### config.mk
export PLATFORM = asap7
export DESIGN_NAME = ibex_alu_reg_flat
export DESIGN_NICKNAME = d
export VERILOG_FILES = /design/src/rtl/ibex_pkg.sv /design/src/rtl/ibex_alu_reg_if.sv /design/src/rtl/ibex_alu_shifter.sv /design/src/rtl/ibex_alu_reg.sv /design/src/flat_wrapper.sv
export SDC_FILE = /design/constraint.sdc
export NUM_CORES = 1
export LEC_CHECK = 0
export BUFFER_PORTS_ARGS = -buffer_cell BUFx2_ASAP7_75t_R
export CORE_MARGIN = 1.2
export CORE_UTILIZATION = 35
export CORNER = BC
export DETAILED_ROUTE_END_ITERATION = 12
export GPL_TIMING_DRIVEN = 0
export PLACE_DENSITY = 0.62
export SLEW_MARGIN = 30
export SYNTH_ARGS = -nofsm -noshare
export SYNTH_HDL_FRONTEND = slang
export SYNTH_HIERARCHICAL = 1
export SYNTH_MINIMUM_KEEP_SIZE = 0
export SYNTH_SLANG_ARGS = --single-unit
### constraint.sdc
# times in ps, capacitances in fF
create_clock -name clk_i -period 661 [get_ports clk_i]
set_clock_uncertainty 5 [all_clocks]
set_input_delay 66.1 -clock clk_i [delete_from_list [all_inputs] [get_ports clk_i]]
set_output_delay 66.1 -clock clk_i [all_outputs]
set_load 2 [all_outputs]
### src/rtl/ibex_pkg.sv
// Shared Ibex types for the ALU slice: operator and bit-manipulation level encodings.
package ibex_pkg;

  localparam int unsigned XLEN    = 32;
  localparam int unsigned SHAMT_W = $clog2(XLEN);

  typedef enum logic [1:0] {
    RV32BNone,
    RV32BBalanced,
    RV32BOTEarlGrey,
    RV32BFull
  } rv32b_e;

  typedef enum logic [4:0] {
    ALU_ADD,
    ALU_SUB,
    ALU_XOR,
    ALU_OR,
    ALU_AND,
    ALU_XNOR,
    ALU_ORN,
    ALU_ANDN,
    ALU_SRA,
    ALU_SRL,
    ALU_SLL,
    ALU_ROR,
    ALU_LT,
    ALU_LTU,
    ALU_GE,
    ALU_GEU,
    ALU_EQ,
    ALU_NE,
    ALU_SLT,
    ALU_SLTU,
    ALU_MIN,
    ALU_MINU,
    ALU_MAX,
    ALU_MAXU,
    ALU_CLZ
  } alu_op_e;

  // Ops that feed operand B inverted (+1 via the LSB trick) into the adder.
  function automatic logic alu_negate(alu_op_e op);
    case (op)
      ALU_SUB, ALU_EQ, ALU_NE, ALU_LT, ALU_LTU, ALU_GE, ALU_GEU,
      ALU_SLT, ALU_SLTU, ALU_MIN, ALU_MAX, ALU_MINU, ALU_MAXU: return 1'b1;
      default: return 1'b0;
    endcase
  endfunction

endpackage

### src/rtl/ibex_alu_reg_if.sv
// Operand/result bundle between the execute stage and the registered ALU.
interface ibex_alu_reg_if;
  import ibex_pkg::*;

  alu_op_e                      operator_i;
  logic [XLEN-1:0]              operand_a_i;
  logic [XLEN-1:0]              operand_b_i;
  logic                         instr_first_cycle_i;
  logic [XLEN:0]                multdiv_operand_a_i;
  logic [XLEN:0]                multdiv_operand_b_i;
  logic                         multdiv_sel_i;
  logic [1:0][XLEN-1:0]         imd_val_q_i;
  logic [1:0][XLEN-1:0]         imd_val_d_o;
  logic [1:0]                   imd_val_we_o;
  logic [XLEN-1:0]              adder_result_o;
  logic [XLEN+1:0]              adder_result_ext_o;
  logic [XLEN-1:0]              result_o;
  logic                         comparison_result_o;
  logic                         is_equal_result_o;

  modport master (
    output operator_i, operand_a_i, operand_b_i, instr_first_cycle_i,
           multdiv_operand_a_i, multdiv_operand_b_i, multdiv_sel_i, imd_val_q_i,
    input  imd_val_d_o, imd_val_we_o, adder_result_o, adder_result_ext_o,
           result_o, comparison_result_o, is_equal_result_o
  );

  modport slave (
    input  operator_i, operand_a_i, operand_b_i, instr_first_cycle_i,
           multdiv_operand_a_i, multdiv_operand_b_i, multdiv_sel_i, imd_val_q_i,
    output imd_val_d_o, imd_val_we_o, adder_result_o, adder_result_ext_o,
           result_o, comparison_result_o, is_equal_result_o
  );

endinterface

### src/rtl/ibex_alu_shifter.sv
// 32-bit logarithmic barrel shifter; left shifts reuse the right-shift stages on bit-reversed data.
module ibex_alu_shifter
  import ibex_pkg::*;
(
  input  logic [XLEN-1:0]    operand_i,
  input  logic [SHAMT_W-1:0] shamt_i,
  input  logic               left_i,
  input  logic               arith_i,
  output logic [XLEN-1:0]    result_o
);

  logic            fill;
  logic [XLEN-1:0] rev_in;
  logic [XLEN-1:0] shifted;

  always_comb begin
    fill = arith_i & ~left_i & operand_i[XLEN-1];
    for (int i = 0; i < XLEN; i++) begin
      rev_in[i] = left_i ? operand_i[XLEN-1-i] : operand_i[i];
    end
    shifted = rev_in;
    for (int s = 0; s < SHAMT_W; s++) begin
      if (shamt_i[s]) begin
        shifted = (shifted >> (1 << s)) | ({XLEN{fill}} & ~({XLEN{1'b1}} >> (1 << s)));
      end
    end
    for (int i = 0; i < XLEN; i++) begin
      result_o[i] = left_i ? shifted[XLEN-1-i] : shifted[i];
    end
  end

endmodule

### src/rtl/ibex_alu_reg.sv
// Ibex execute-stage ALU with all results registered (one cycle latency).
// Zbb min/max/andn/orn/xnor are built only with IBEX_ALU_ZBB_EN defined and RV32B != RV32BNone.
module ibex_alu_reg
  import ibex_pkg::*;
#(
  parameter rv32b_e RV32B = RV32BNone
) (
  input  logic           clk_i,
  input  logic           rst_i,
  ibex_alu_reg_if.slave  alu
);

`ifdef IBEX_ALU_ZBB_EN
  localparam bit ZBB_EN = (RV32B != RV32BNone);
`else
  localparam bit ZBB_EN = 1'b0 && (RV32B != RV32BNone);
`endif

  logic            negate;
  logic [XLEN:0]   adder_in_a;
  logic [XLEN:0]   adder_in_b;
  logic [XLEN+1:0] adder_ext;
  logic [XLEN-1:0] adder_res;
  logic            is_equal;
  logic            lt_s;
  logic            lt_u;
  logic [XLEN-1:0] shift_res;
  logic            cmp_op;
  logic            cmp_c;
  logic [XLEN-1:0] result_c;
  logic            unused_inputs;

  assign unused_inputs = ^{alu.instr_first_cycle_i, alu.imd_val_q_i};

  assign alu.imd_val_d_o  = '0;
  assign alu.imd_val_we_o = '0;

  // Shared adder; the appended LSB turns inverted B into two's-complement subtraction.
  always_comb begin
    negate = alu_negate(alu.operator_i);
    if (alu.multdiv_sel_i) begin
      adder_in_a = alu.multdiv_operand_a_i;
      adder_in_b = alu.multdiv_operand_b_i;
    end else begin
      adder_in_a = {alu.operand_a_i, 1'b1};
      adder_in_b = {alu.operand_b_i, 1'b0} ^ {(XLEN+1){negate}};
    end
  end

  assign adder_ext = {1'b0, adder_in_a} + {1'b0, adder_in_b};
  assign adder_res = adder_ext[XLEN:1];

  assign is_equal = (alu.operand_a_i == alu.operand_b_i);
  assign lt_s     = ($signed(alu.operand_a_i) < $signed(alu.operand_b_i));
  assign lt_u     = (alu.operand_a_i < alu.operand_b_i);

  ibex_alu_shifter u_shifter (
    .operand_i (alu.operand_a_i),
    .shamt_i   (alu.operand_b_i[SHAMT_W-1:0]),
    .left_i    (alu.operator_i == ALU_SLL),
    .arith_i   (alu.operator_i == ALU_SRA),
    .result_o  (shift_res)
  );

  // Result mux; anything unrecognised or disabled yields zero.
  always_comb begin
    cmp_op   = 1'b0;
    cmp_c    = 1'b0;
    result_c = '0;
    case (alu.operator_i)
      ALU_ADD, ALU_SUB:          result_c = adder_res;
      ALU_XOR:                   result_c = alu.operand_a_i ^ alu.operand_b_i;
      ALU_OR:                    result_c = alu.operand_a_i | alu.operand_b_i;
      ALU_AND:                   result_c = alu.operand_a_i & alu.operand_b_i;
      ALU_SLL, ALU_SRL, ALU_SRA: result_c = shift_res;
      ALU_LT, ALU_SLT:   begin cmp_op = 1'b1; cmp_c = lt_s;      end
      ALU_LTU, ALU_SLTU: begin cmp_op = 1'b1; cmp_c = lt_u;      end
      ALU_GE:            begin cmp_op = 1'b1; cmp_c = ~lt_s;     end
      ALU_GEU:           begin cmp_op = 1'b1; cmp_c = ~lt_u;     end
      ALU_EQ:            begin cmp_op = 1'b1; cmp_c = is_equal;  end
      ALU_NE:            begin cmp_op = 1'b1; cmp_c = ~is_equal; end
      ALU_MIN:  if (ZBB_EN) result_c = lt_s ? alu.operand_a_i : alu.operand_b_i;
      ALU_MAX:  if (ZBB_EN) result_c = lt_s ? alu.operand_b_i : alu.operand_a_i;
      ALU_MINU: if (ZBB_EN) result_c = lt_u ? alu.operand_a_i : alu.operand_b_i;
      ALU_MAXU: if (ZBB_EN) result_c = lt_u ? alu.operand_b_i : alu.operand_a_i;
      ALU_ANDN: if (ZBB_EN) result_c = alu.operand_a_i & ~alu.operand_b_i;
      ALU_ORN:  if (ZBB_EN) result_c = alu.operand_a_i | ~alu.operand_b_i;
      ALU_XNOR: if (ZBB_EN) result_c = ~(alu.operand_a_i ^ alu.operand_b_i);
      default: ;
    endcase
    if (cmp_op) begin
      result_c = XLEN'(cmp_c);
    end
  end

  always_ff @(posedge clk_i or posedge rst_i) begin
    if (rst_i) begin
      alu.adder_result_o      <= '0;
      alu.adder_result_ext_o  <= '0;
      alu.result_o            <= '0;
      alu.comparison_result_o <= 1'b0;
      alu.is_equal_result_o   <= 1'b0;
    end else begin
      alu.adder_result_o      <= adder_res;
      alu.adder_result_ext_o  <= adder_ext;
      alu.result_o            <= result_c;
      alu.comparison_result_o <= cmp_c;
      alu.is_equal_result_o   <= is_equal;
    end
  end

endmodule

### src/flat_wrapper.sv
// flat-port wrapper written by rule: the top's interface ports become plain ports
module ibex_alu_reg_flat import ibex_pkg::*;
#(
  parameter rv32b_e RV32B = RV32BNone
)
  (clk_i, rst_i, alu_operator_i, alu_operand_a_i, alu_operand_b_i, alu_instr_first_cycle_i, alu_multdiv_operand_a_i, alu_multdiv_operand_b_i, alu_multdiv_sel_i, alu_imd_val_q_i, alu_imd_val_d_o, alu_imd_val_we_o, alu_adder_result_o, alu_adder_result_ext_o, alu_result_o, alu_comparison_result_o, alu_is_equal_result_o);
  ibex_alu_reg_if alu_i ();
  input  logic clk_i;
  input  logic rst_i;
  input wire logic [$bits(alu_i.operator_i)-1:0] alu_operator_i;
  input wire logic [$bits(alu_i.operand_a_i)-1:0] alu_operand_a_i;
  input wire logic [$bits(alu_i.operand_b_i)-1:0] alu_operand_b_i;
  input wire logic [$bits(alu_i.instr_first_cycle_i)-1:0] alu_instr_first_cycle_i;
  input wire logic [$bits(alu_i.multdiv_operand_a_i)-1:0] alu_multdiv_operand_a_i;
  input wire logic [$bits(alu_i.multdiv_operand_b_i)-1:0] alu_multdiv_operand_b_i;
  input wire logic [$bits(alu_i.multdiv_sel_i)-1:0] alu_multdiv_sel_i;
  input wire logic [$bits(alu_i.imd_val_q_i)-1:0] alu_imd_val_q_i;
  output wire logic [$bits(alu_i.imd_val_d_o)-1:0] alu_imd_val_d_o;
  output wire logic [$bits(alu_i.imd_val_we_o)-1:0] alu_imd_val_we_o;
  output wire logic [$bits(alu_i.adder_result_o)-1:0] alu_adder_result_o;
  output wire logic [$bits(alu_i.adder_result_ext_o)-1:0] alu_adder_result_ext_o;
  output wire logic [$bits(alu_i.result_o)-1:0] alu_result_o;
  output wire logic [$bits(alu_i.comparison_result_o)-1:0] alu_comparison_result_o;
  output wire logic [$bits(alu_i.is_equal_result_o)-1:0] alu_is_equal_result_o;
  assign alu_i.operator_i = alu_operator_i;
  assign alu_i.operand_a_i = alu_operand_a_i;
  assign alu_i.operand_b_i = alu_operand_b_i;
  assign alu_i.instr_first_cycle_i = alu_instr_first_cycle_i;
  assign alu_i.multdiv_operand_a_i = alu_multdiv_operand_a_i;
  assign alu_i.multdiv_operand_b_i = alu_multdiv_operand_b_i;
  assign alu_i.multdiv_sel_i = alu_multdiv_sel_i;
  assign alu_i.imd_val_q_i = alu_imd_val_q_i;
  assign alu_imd_val_d_o = alu_i.imd_val_d_o;
  assign alu_imd_val_we_o = alu_i.imd_val_we_o;
  assign alu_adder_result_o = alu_i.adder_result_o;
  assign alu_adder_result_ext_o = alu_i.adder_result_ext_o;
  assign alu_result_o = alu_i.result_o;
  assign alu_comparison_result_o = alu_i.comparison_result_o;
  assign alu_is_equal_result_o = alu_i.is_equal_result_o;
  ibex_alu_reg #(.RV32B(RV32B)) u_core (.clk_i(clk_i), .rst_i(rst_i), .alu(alu_i));
endmodule
==> run metrics, run 1 <==
ant diodes=0; number of global-route vias before repair=17.41k; hold_buf cts=0; CTS max path bufs=2; Synthesis Warnings=34; drt pass-1 iters=5; Yosys reg bits=between 60 and 70; Slew @ Worst Pin=87.54 ps; setup TNS=0 ps; f_max=2093 MHz; period utilization=0.7230; Post-synth ARST share=1.000; area delta synth->final=14.54%; Layout Nets=~2.4k; count of final setup violators=0; worst hold path type=input port to asynchronous set/reset pin; I/O pin count=369; GR Overflow Total=0; Post-synth top flop=DFFASRHQNx1; GPL Wtd Cong=0.6495; CTS buffer count=9; leading area contributor after synthesis=DFFASRHQNx1; placed instance count=2,333; WL final=7852 um; DR WL M3=3597 um; final number of hold-violating endpoints=0; Die Wd=26.55 um; Total GRT Usage=0.1270; design area=~230 um^2; run status=completed; first-pass GRT wire length=between 10,000 and 15,000 um; Vias/cell=a little under 9; cells resized by post-CTS repair=0; Final Slew Violations=0; M4 wire length=around 1200 um; slowest CP cell=BUFx2; Die H=approximately 27 um; crit path launch type=input port; Final Util=0.4088; clock sinks=68; clock-pin slew on the worst setup and hold paths=14 ps; ANT nets after route=0; Crit path largest cell delay=33 ps; crit-path cells=BUFx2 > BUFx2 > BUFx2 > BUFx2 > BUFx2 > AO21x1 > OAI21x1 > FAx1 > AND2x2 > OA211x2 > OA211x2 > OA211x2 > AO21x1 > AO21x1 > XOR2x2 > AO221x1; DRC Markers=0; distinct cell type count after synthesis=53; htree depth=3; 1st-iter DRT viols=553; via count=20.33k; Post-DP Area=around 230 um^2; Synth area leaders=DFFASRHQNx1 13%, BUFx2 7.4%, AO21x1 7.0%; critical path type=input port to flop; crit path max fanout=10; worst vdd ir=~1500 uV; Crit. End Element=flop; Tmin final=477.9 ps; Port Buffers=~210; sequential area share after synthesis=0.1262; Post-CTS Setup Bufs=0; worst path bufs/invs=5; Core Rows=88; maxcap violations=0; top-count cell post-synth=BUFx2; ratio of cells with drive above 1 in the final layout=0.4731; non-filler instance count after layout=2,349; Post-Syn Instances=between 1.5k and 2k; Die ar.=705.1 um^2; RSZ-0062 raised after global routing=no; M2 wire length=~2700 um; post-DP HPWL=approximately 6600 um; CP delay by family, top=compound AO/OA/AOI/OAI gates; Worst EP required=686 ps; root buffer cell=BUFx8; largest net degree at the start of global routing=27; core footprint=572.2 um^2; Power per Cell Area=4344 nW/um^2; Slew HR=0.7264; TritonCTS clock tree=built; Initial Util=0.3569; drt wl/cell=3.343 um; Yosys top cell area share=0.1262; top cells by count, synth=207 x BUFx2, 164 x INVx1, 163 x AO21x1, 119 x AND2x2, 103 x NAND2x1; Post-Syn Area=~200 um^2; P_leak=~140 nW; synthesized area per cell=~0.11 um^2; Most Frequent Cell on Critical Path=BUFx2; CP arrival=approximately 500 ps
power by group:
part,switching (mW),internal (mW)
logic,0.362,0.329
clock network,0.0746,0.0696
registers,0.0112,0.169
metrics by stage:
stage	hold WS, ps	worst slack (ps)	power, mW
5_1_grt	31.70	181.2	1.044
3_3_place_gp	93.73	149.2	0.8634
6_report	30.77	183.1	1.016
2_1_floorplan	66.34	213.9	0.6951
4_1_cts	30.65	195.7	1.012
3_5_place_dp	79.48	147.2	0.8671
flip-flops by register name, summed over array words and instances (netlist names):
name                            count
u_core/alu.adder_result_ext_o      34
u_core/alu.result_o                32
u_core/alu.comparison_result_o      1
u_core/alu.is_equal_result_o        1
metal layers:
metal	up-vias	share of wire	track usage
M1	7030	-	-
M2	10840	0.34	0.2783
M3	2147	0.46	0.2491
M4	293	0.15	0.05472
M5	12	0.048	0.03635
M6	4	0.0019	0.002284
M7	-	0.00025	0
final cells by class:
type                       instances  area (um^2)
inverter                         167        7.407
buffer                           231        17.71
fill                            2990        338.3
clock buffer                       9        1.575
tap                              176        5.132
sequential                        68        25.78
tie                              134        5.861
clock inverter                     7        1.108
timing repair buffer             214        16.10
multi-input combinational       1343        153.2
cells in the final DEF (no fill, tap or decap), types with 48 or more instances in the layout:
| master | count |
|---|---|
| TIEHIx1 | 68 |
| AND2x2 | 119 |
| OR2x2 | 58 |
| NOR2x1 | 66 |
| OA21x2 | 89 |
| TIELOx1 | 66 |
| OA211x2 | 63 |
| XOR2x2 | 50 |
| BUFx2 | 419 |
| OR3x1 | 92 |
| INVx1 | 163 |
| AO221x1 | 48 |
| AND3x1 | 56 |
| AO21x1 | 163 |
| DFFASRHQNx1 | 68 |
| NAND2x1 | 103 |
cell families (layout without fill, tap and decap cells):
family / after synthesis / in the layout / share of synthesized area
buf+inv: 398 / 628 / 0.1229
other cells: 2 / 134 / 0.0004284
fa+ha+maj: 39 / 39 / 0.02542
flops: 68 / 68 / 0.1262
simple gates: 575 / 575 / 0.2593
xor+xnor: 92 / 92 / 0.07240
compound gates: 637 / 637 / 0.3933
path summary, 6_finish.rpt:
| path | startpoint | endpoint | cells past startpoint |
|---|---|---|---|
| hold / removal | rst_i | u_core/alu.adder_result_ext_o[21]$_DFF_PP0_ | 2 |
| min in group clk_i | alu_operand_a_i[30] | u_core/alu.result_o[30]$_DFF_PP0_ | 2 |
| setup / recovery | alu_multdiv_sel_i | u_core/alu.result_o[17]$_DFF_PP0_ | 16 |
| max in group asynchronous | rst_i | u_core/alu.result_o[8]$_DFF_PP0_ | 4 |
Power figures use the tool's default switching activity.
==> run 2: changes to the inputs <==
- clock period: 661 -> 440 ps (I/O delays scaled with it)
==> run 2 against run 1 <==
Wire length down 0.39%; critical path depth shrank 1; count of clock-buffer cells in the layout stayed put; via count fell by 0.54%; global-route usage is essentially flat; sequential power is 50% higher; critical path type unchanged; critical endpoint unchanged; largest cell class unchanged.
==> run metrics, run 2 (synthesis results as in run 1) <==
P_leak=around 140 nW; max reg flops=34; ANT nets after route=0; commonest cells after routing, fill and taps aside=417 x BUFx2, 163 x AO21x1, 163 x INVx1; worst path bufs/invs=4; Die Wd=26.55 um; Final Util=0.4087; Core Rows=88; Biggest register=u_core/alu.adder_result_ext_o; Post-CTS Setup Bufs=0; setup TNS=0 ps; crit-path cells=BUFx2 > BUFx3 > BUFx2 > BUFx2 > AO21x1 > OAI21x1 > FAx1 > AND2x2 > OA211x2 > OA211x2 > OA211x2 > AO21x1 > AO21x1 > XOR2x2 > AO221x1; Slew HR=0.7332; Crit. End Element=flop; period utilization=0.9801; 1st-iter DRT viols=~640; Worst EP required=between 400 and 500 ps; run status=completed; CP Depth=15; critical path type=input port to flop; CTS max path bufs=2; Vias/cell=approximately 8.6; Tmin final=431.3 ps; worst hold path type=input port to asynchronous set/reset pin; I/O pin count=369; CTS buffer count=9; DR WL M3=3570 um; final number of hold-violating endpoints=0; ant diodes=0; first-pass GRT wire length=10,830 um; via count=20.22k; drt pass-1 iters=4; overall power=1.526 mW; htree depth=3; CP arrival=456 ps; largest net degree at the start of global routing=27; CP delay by family, top=compound AO/OA/AOI/OAI gates; clock-pin slew on the worst setup and hold paths=roughly 15 ps; post-DP HPWL=6564 um; Layout Nets=2,371; DRC Markers=0; TritonCTS clock tree=built; crit path launch type=input port; maxcap violations=0; Crit path largest cell delay=35 ps; clock sinks=just under 70; crit path max fanout=19; most common cell after layout, fill and taps aside=BUFx2; GPL Wtd Cong=0.6495; core footprint=approximately 570 um^2; Initial Util=0.3569; number of global-route vias before repair=17.41k; area delta synth->final=14.52%; M2 wire length=between 2000 and 3000 um; GR Overflow Total=0; Slew @ Worst Pin=between 80 and 90 ps; Die H=26.55 um; RSZ-0062 raised after global routing=no; Power per Cell Area=around 6500 nW/um^2; f_max=approximately 2300 MHz; worst vdd ir=around 2200 uV; drt wl/cell=approximately 3.3 um; Total GRT Usage=0.1268; Die ar.=between 700 and 800 um^2; biggest regs=u_core/alu.adder_result_ext_o x34, u_core/alu.result_o x32; count of final setup violators=0; ratio of cells with drive above 1 in the final layout=0.4728; slowest CP cell=BUFx2; Port Buffers=212; M4 wire length=1202 um; Final Slew Violations=0; root buffer cell=BUFx8; WL final=7821 um
run 2: worst max-delay path by stage:
stage,startpoint,slack [ps],end
floorplan,alu_multdiv_sel_i,15,u_core/alu.adder_result_ext_o[30]$_DFF_PP0_
global placement,alu_multdiv_sel_i,-50,u_core/alu.result_o[17]$_DFF_PP0_
detailed placement,alu_multdiv_sel_i,-52,u_core/alu.result_o[17]$_DFF_PP0_
CTS,alu_multdiv_sel_i,13,u_core/alu.result_o[17]$_DFF_PP0_
global route,alu_multdiv_sel_i,8,u_core/alu.result_o[17]$_DFF_PP0_
finish,alu_multdiv_sel_i,9,u_core/alu.result_o[17]$_DFF_PP0_
run 2: layer usage:
layer  GRT usage  part of all wire  vias up
M2        0.2778              0.34    10780
M4       0.05477              0.15      317
M1             -                 -     7028
M5       0.03658             0.049       16
M3        0.2487              0.46     2078
M7             0           0.00026        -
M6      0.002284            0.0026        4
run 2: metrics by stage:
step | cell area, um^2 | hold WS [ps] | instances | worst slack [ps]
6_report | 233.8 | 9.042 | 2348 | 8.747
5_1_grt | 233.8 | 9.597 | 2348 | 8.127
4_1_cts | 233.8 | 8.549 | 2348 | 13.31
3_5_place_dp | 231.2 | 57.38 | 2333 | -51.74
3_3_place_gp | 230.6 | 71.63 | 2331 | -49.70
2_1_floorplan | 210.0 | 44.24 | 1943 | 14.95
run 2: repair_timing:
action                                  4_1_cts  5_1_grt
resized for setup                             0        1
hold buffers                                  0        0
endpoints found under the setup margin        1        2
run 2: where the power goes:
group          internal [mW]  total [mW]  switching [mW]
Clock                  0.105       0.217           0.112
Combinational          0.494        1.04           0.544
Sequential             0.254       0.271          0.0170
Total                  0.853        1.53           0.673
run 2: cell type report:
cell class	instances	area, um^2
buffer	230	17.66
clock buffer	9	1.575
clock inverter	7	1.108
fill	2987	338.4
inverter	167	7.407
multi-input combinational	1343	153.2
sequential	68	25.78
tap	176	5.132
tie	134	5.861
timing repair buffer	214	16.10
==> run 3: changes to the inputs <==
- CELL_PAD_IN_SITES_DETAIL_PLACEMENT: unset -> 0
- CELL_PAD_IN_SITES_GLOBAL_PLACEMENT: unset -> 2
- CORE_ASPECT_RATIO: unset -> 1.25
- PLACE_DENSITY: 0.62 -> 0.9
==> run 3 against run 2 <==
Sequential share of layout area about the same; count of clock-buffer cells in the layout increased by 2; maximum frequency decreased by 1.5%; wire length increased by 0.26%; core utilization decreased by 0.20 points; global-route usage about the same; largest cell class unchanged.
==> run metrics, run 3 (synthesis results as in run 1) <==
run status=completed; crit path max fanout=10; Post-CTS Setup Bufs=0; Worst EP required=between 400 and 500 ps; Core Rows=99; register share of total power=0.177; TritonCTS clock tree=built; worst hold slack=about 6.7 ps; WL final=7841 um; P_leak=roughly 140 nW; clock-pin slew on the worst setup and hold paths=13 ps; most common cell after layout, fill and taps aside=BUFx2; Filler Cells Inserted=3,043; maxcap violations=0; commonest cells after routing, fill and taps aside=417 x BUFx2, 163 x AO21x1, 163 x INVx1; internal power=0.8772 mW; CP Depth=18; max reg flops=34; sw frac=0.4276; drt wl/cell=around 3.3 um; Clock Power Share=0.148; post-DP HPWL=6653 um; via count=~20k; core footprint=575.9 um^2; Port Buffers=212; register area=25.78 um^2; Slew HR=0.7750; CP delay by family, top=compound AO/OA/AOI/OAI gates; root buffer cell=BUFx8; CTS buffer count=9; worst hold path type=input port to asynchronous set/reset pin; count of final setup violators=0; DR WL M3=approximately 3900 um; GR Overflow Total=0; Die H=29.41 um; f_max=2285 MHz; multi-input logic area=153.2 um^2; M2 wire length=2527 um; Biggest register=u_core/alu.adder_result_ext_o; 1st-iter DRT viols=542; slowest CP cell=AO21x1; Vias/cell=8.446; Comb pwr share=0.675; Initial Util=0.3546; Final Slew Violations=0; I/O pin count=between 300 and 400; Tmin final=~440 ps; Crit. End Element=flop; first-pass GRT wire length=10,890 um; period utilization=0.9948; RSZ-0062 raised after global routing=no; worst vdd ir=3456 uV; CTS max path bufs=2; ant diodes=0; overall power=1.533 mW; biggest regs=u_core/alu.adder_result_ext_o x34, u_core/alu.result_o x32; Power per Cell Area=approximately 6500 nW/um^2; number of global-route vias before repair=about 17k; Layout Nets=around 2.4k; Total GRT Usage=0.1269; CP arrival=462 ps; Slew @ Worst Pin=roughly 70 ps; critical path type=input port to flop; clock sinks=a little under 70; drt pass-1 iters=6; crit path launch type=input port; Crit path largest cell delay=33 ps; Die Wd=24.00 um; worst path bufs/invs=3; Die ar.=705.8 um^2; final number of hold-violating endpoints=0; NetSw=0.6555 mW; ANT nets after route=0; M4 wire length=~880 um; htree depth=3; largest net degree at the start of global routing=28; area delta synth->final=14.70%; GPL Wtd Cong=0.6726; ratio of cells with drive above 1 in the final layout=0.4726; crit-path cells=BUFx2 > NOR2x2 > AO32x2 > BUFx6f > NOR2x1 > BUFx3 > OR2x2 > AO21x1 > OAI21x1 > FAx1 > AND2x2 > OA211x2 > OA211x2 > OA211x2 > AO21x1 > AO21x1 > XOR2x2 > AO221x1; DRC Markers=0
run 3: cell types whose count changed in the layout (fill, tap and decap cells not counted), sizes merged:
| cell | before | now |
|---|---|---|
| INV | 172 | 171 |
| CKINVDC | 2 | 0 |
| BUF | 453 | 455 |
run 3: per-stage QoR:
step / TNS (ps) / worst slack, ps / instances / area, um^2 / util
3_3_place_gp: -513.0 / -53.88 / 2353 / 231.2 / 0.4015
4_1_cts: 0 / 10.87 / 2369 / 234.2 / 0.4067
3_5_place_dp: -517.3 / -55.43 / 2355 / 231.9 / 0.4026
5_1_grt: 0 / 5.604 / 2369 / 234.2 / 0.4067
2_1_floorplan: 0 / 14.95 / 1943 / 210.0 / -
6_report: 0 / 2.305 / 2369 / 234.2 / 0.4067
run 3: cell type report:
type	count	share of cell area
clock buffers	11	0.008715
plain buffers	230	0.07538
inverters	167	0.03162
tie cells	134	0.02502
well taps	198	0.02465
clock inverters	4	0.001618
repair buffers	214	0.06872
flip-flops and latches	68	0.1101
multi-input cells	1343	0.6542
run 3: how the worst max path moves through the flow:
| stage | start | to | slack [ps] |
|---|---|---|---|
| final | alu_operator_i[2] | u_core/alu.result_o[17]$_DFF_PP0_ | 2 |
| after global routing | alu_operator_i[2] | u_core/alu.result_o[17]$_DFF_PP0_ | 6 |
| after CTS | alu_multdiv_sel_i | u_core/alu.result_o[17]$_DFF_PP0_ | 11 |
| after detailed placement | alu_multdiv_sel_i | u_core/alu.result_o[17]$_DFF_PP0_ | -55 |
| after global placement | alu_multdiv_sel_i | u_core/alu.result_o[17]$_DFF_PP0_ | -54 |
| after floorplan | alu_multdiv_sel_i | u_core/alu.adder_result_ext_o[30]$_DFF_PP0_ | 15 |
run 3: what timing repair did:
| item | in CTS | in global routing |
|---|---|---|
| pin swaps | 0 | 0 |
| hold buffers | 0 | 0 |
| endpoints found under the setup margin | 1 | 1 |
| resized for setup | 0 | 1 |
run 3: power by group through the flow:
stage	Clock [mW]	Combinational (mW)	Sequential [mW]
finish	0.227	1.04	0.271
global route	0.238	1.07	0.273
CTS	0.230	1.03	0.271
detailed placement	0	1.02	0.275
global placement	0	1.02	0.277
floorplan	0	0.772	0.272
run 3: layer usage:
| metal | track usage | share of wire | vias up |
|---|---|---|---|
| M7 | 0 | 0 | - |
| M6 | 0 | 0.00026 | 0 |
| M5 | 0.05795 | 0.074 | 4 |
| M4 | 0.03176 | 0.11 | 366 |
| M3 | 0.2706 | 0.49 | 1906 |
| M2 | 0.2563 | 0.32 | 10710 |
| M1 | - | - | 7028 |
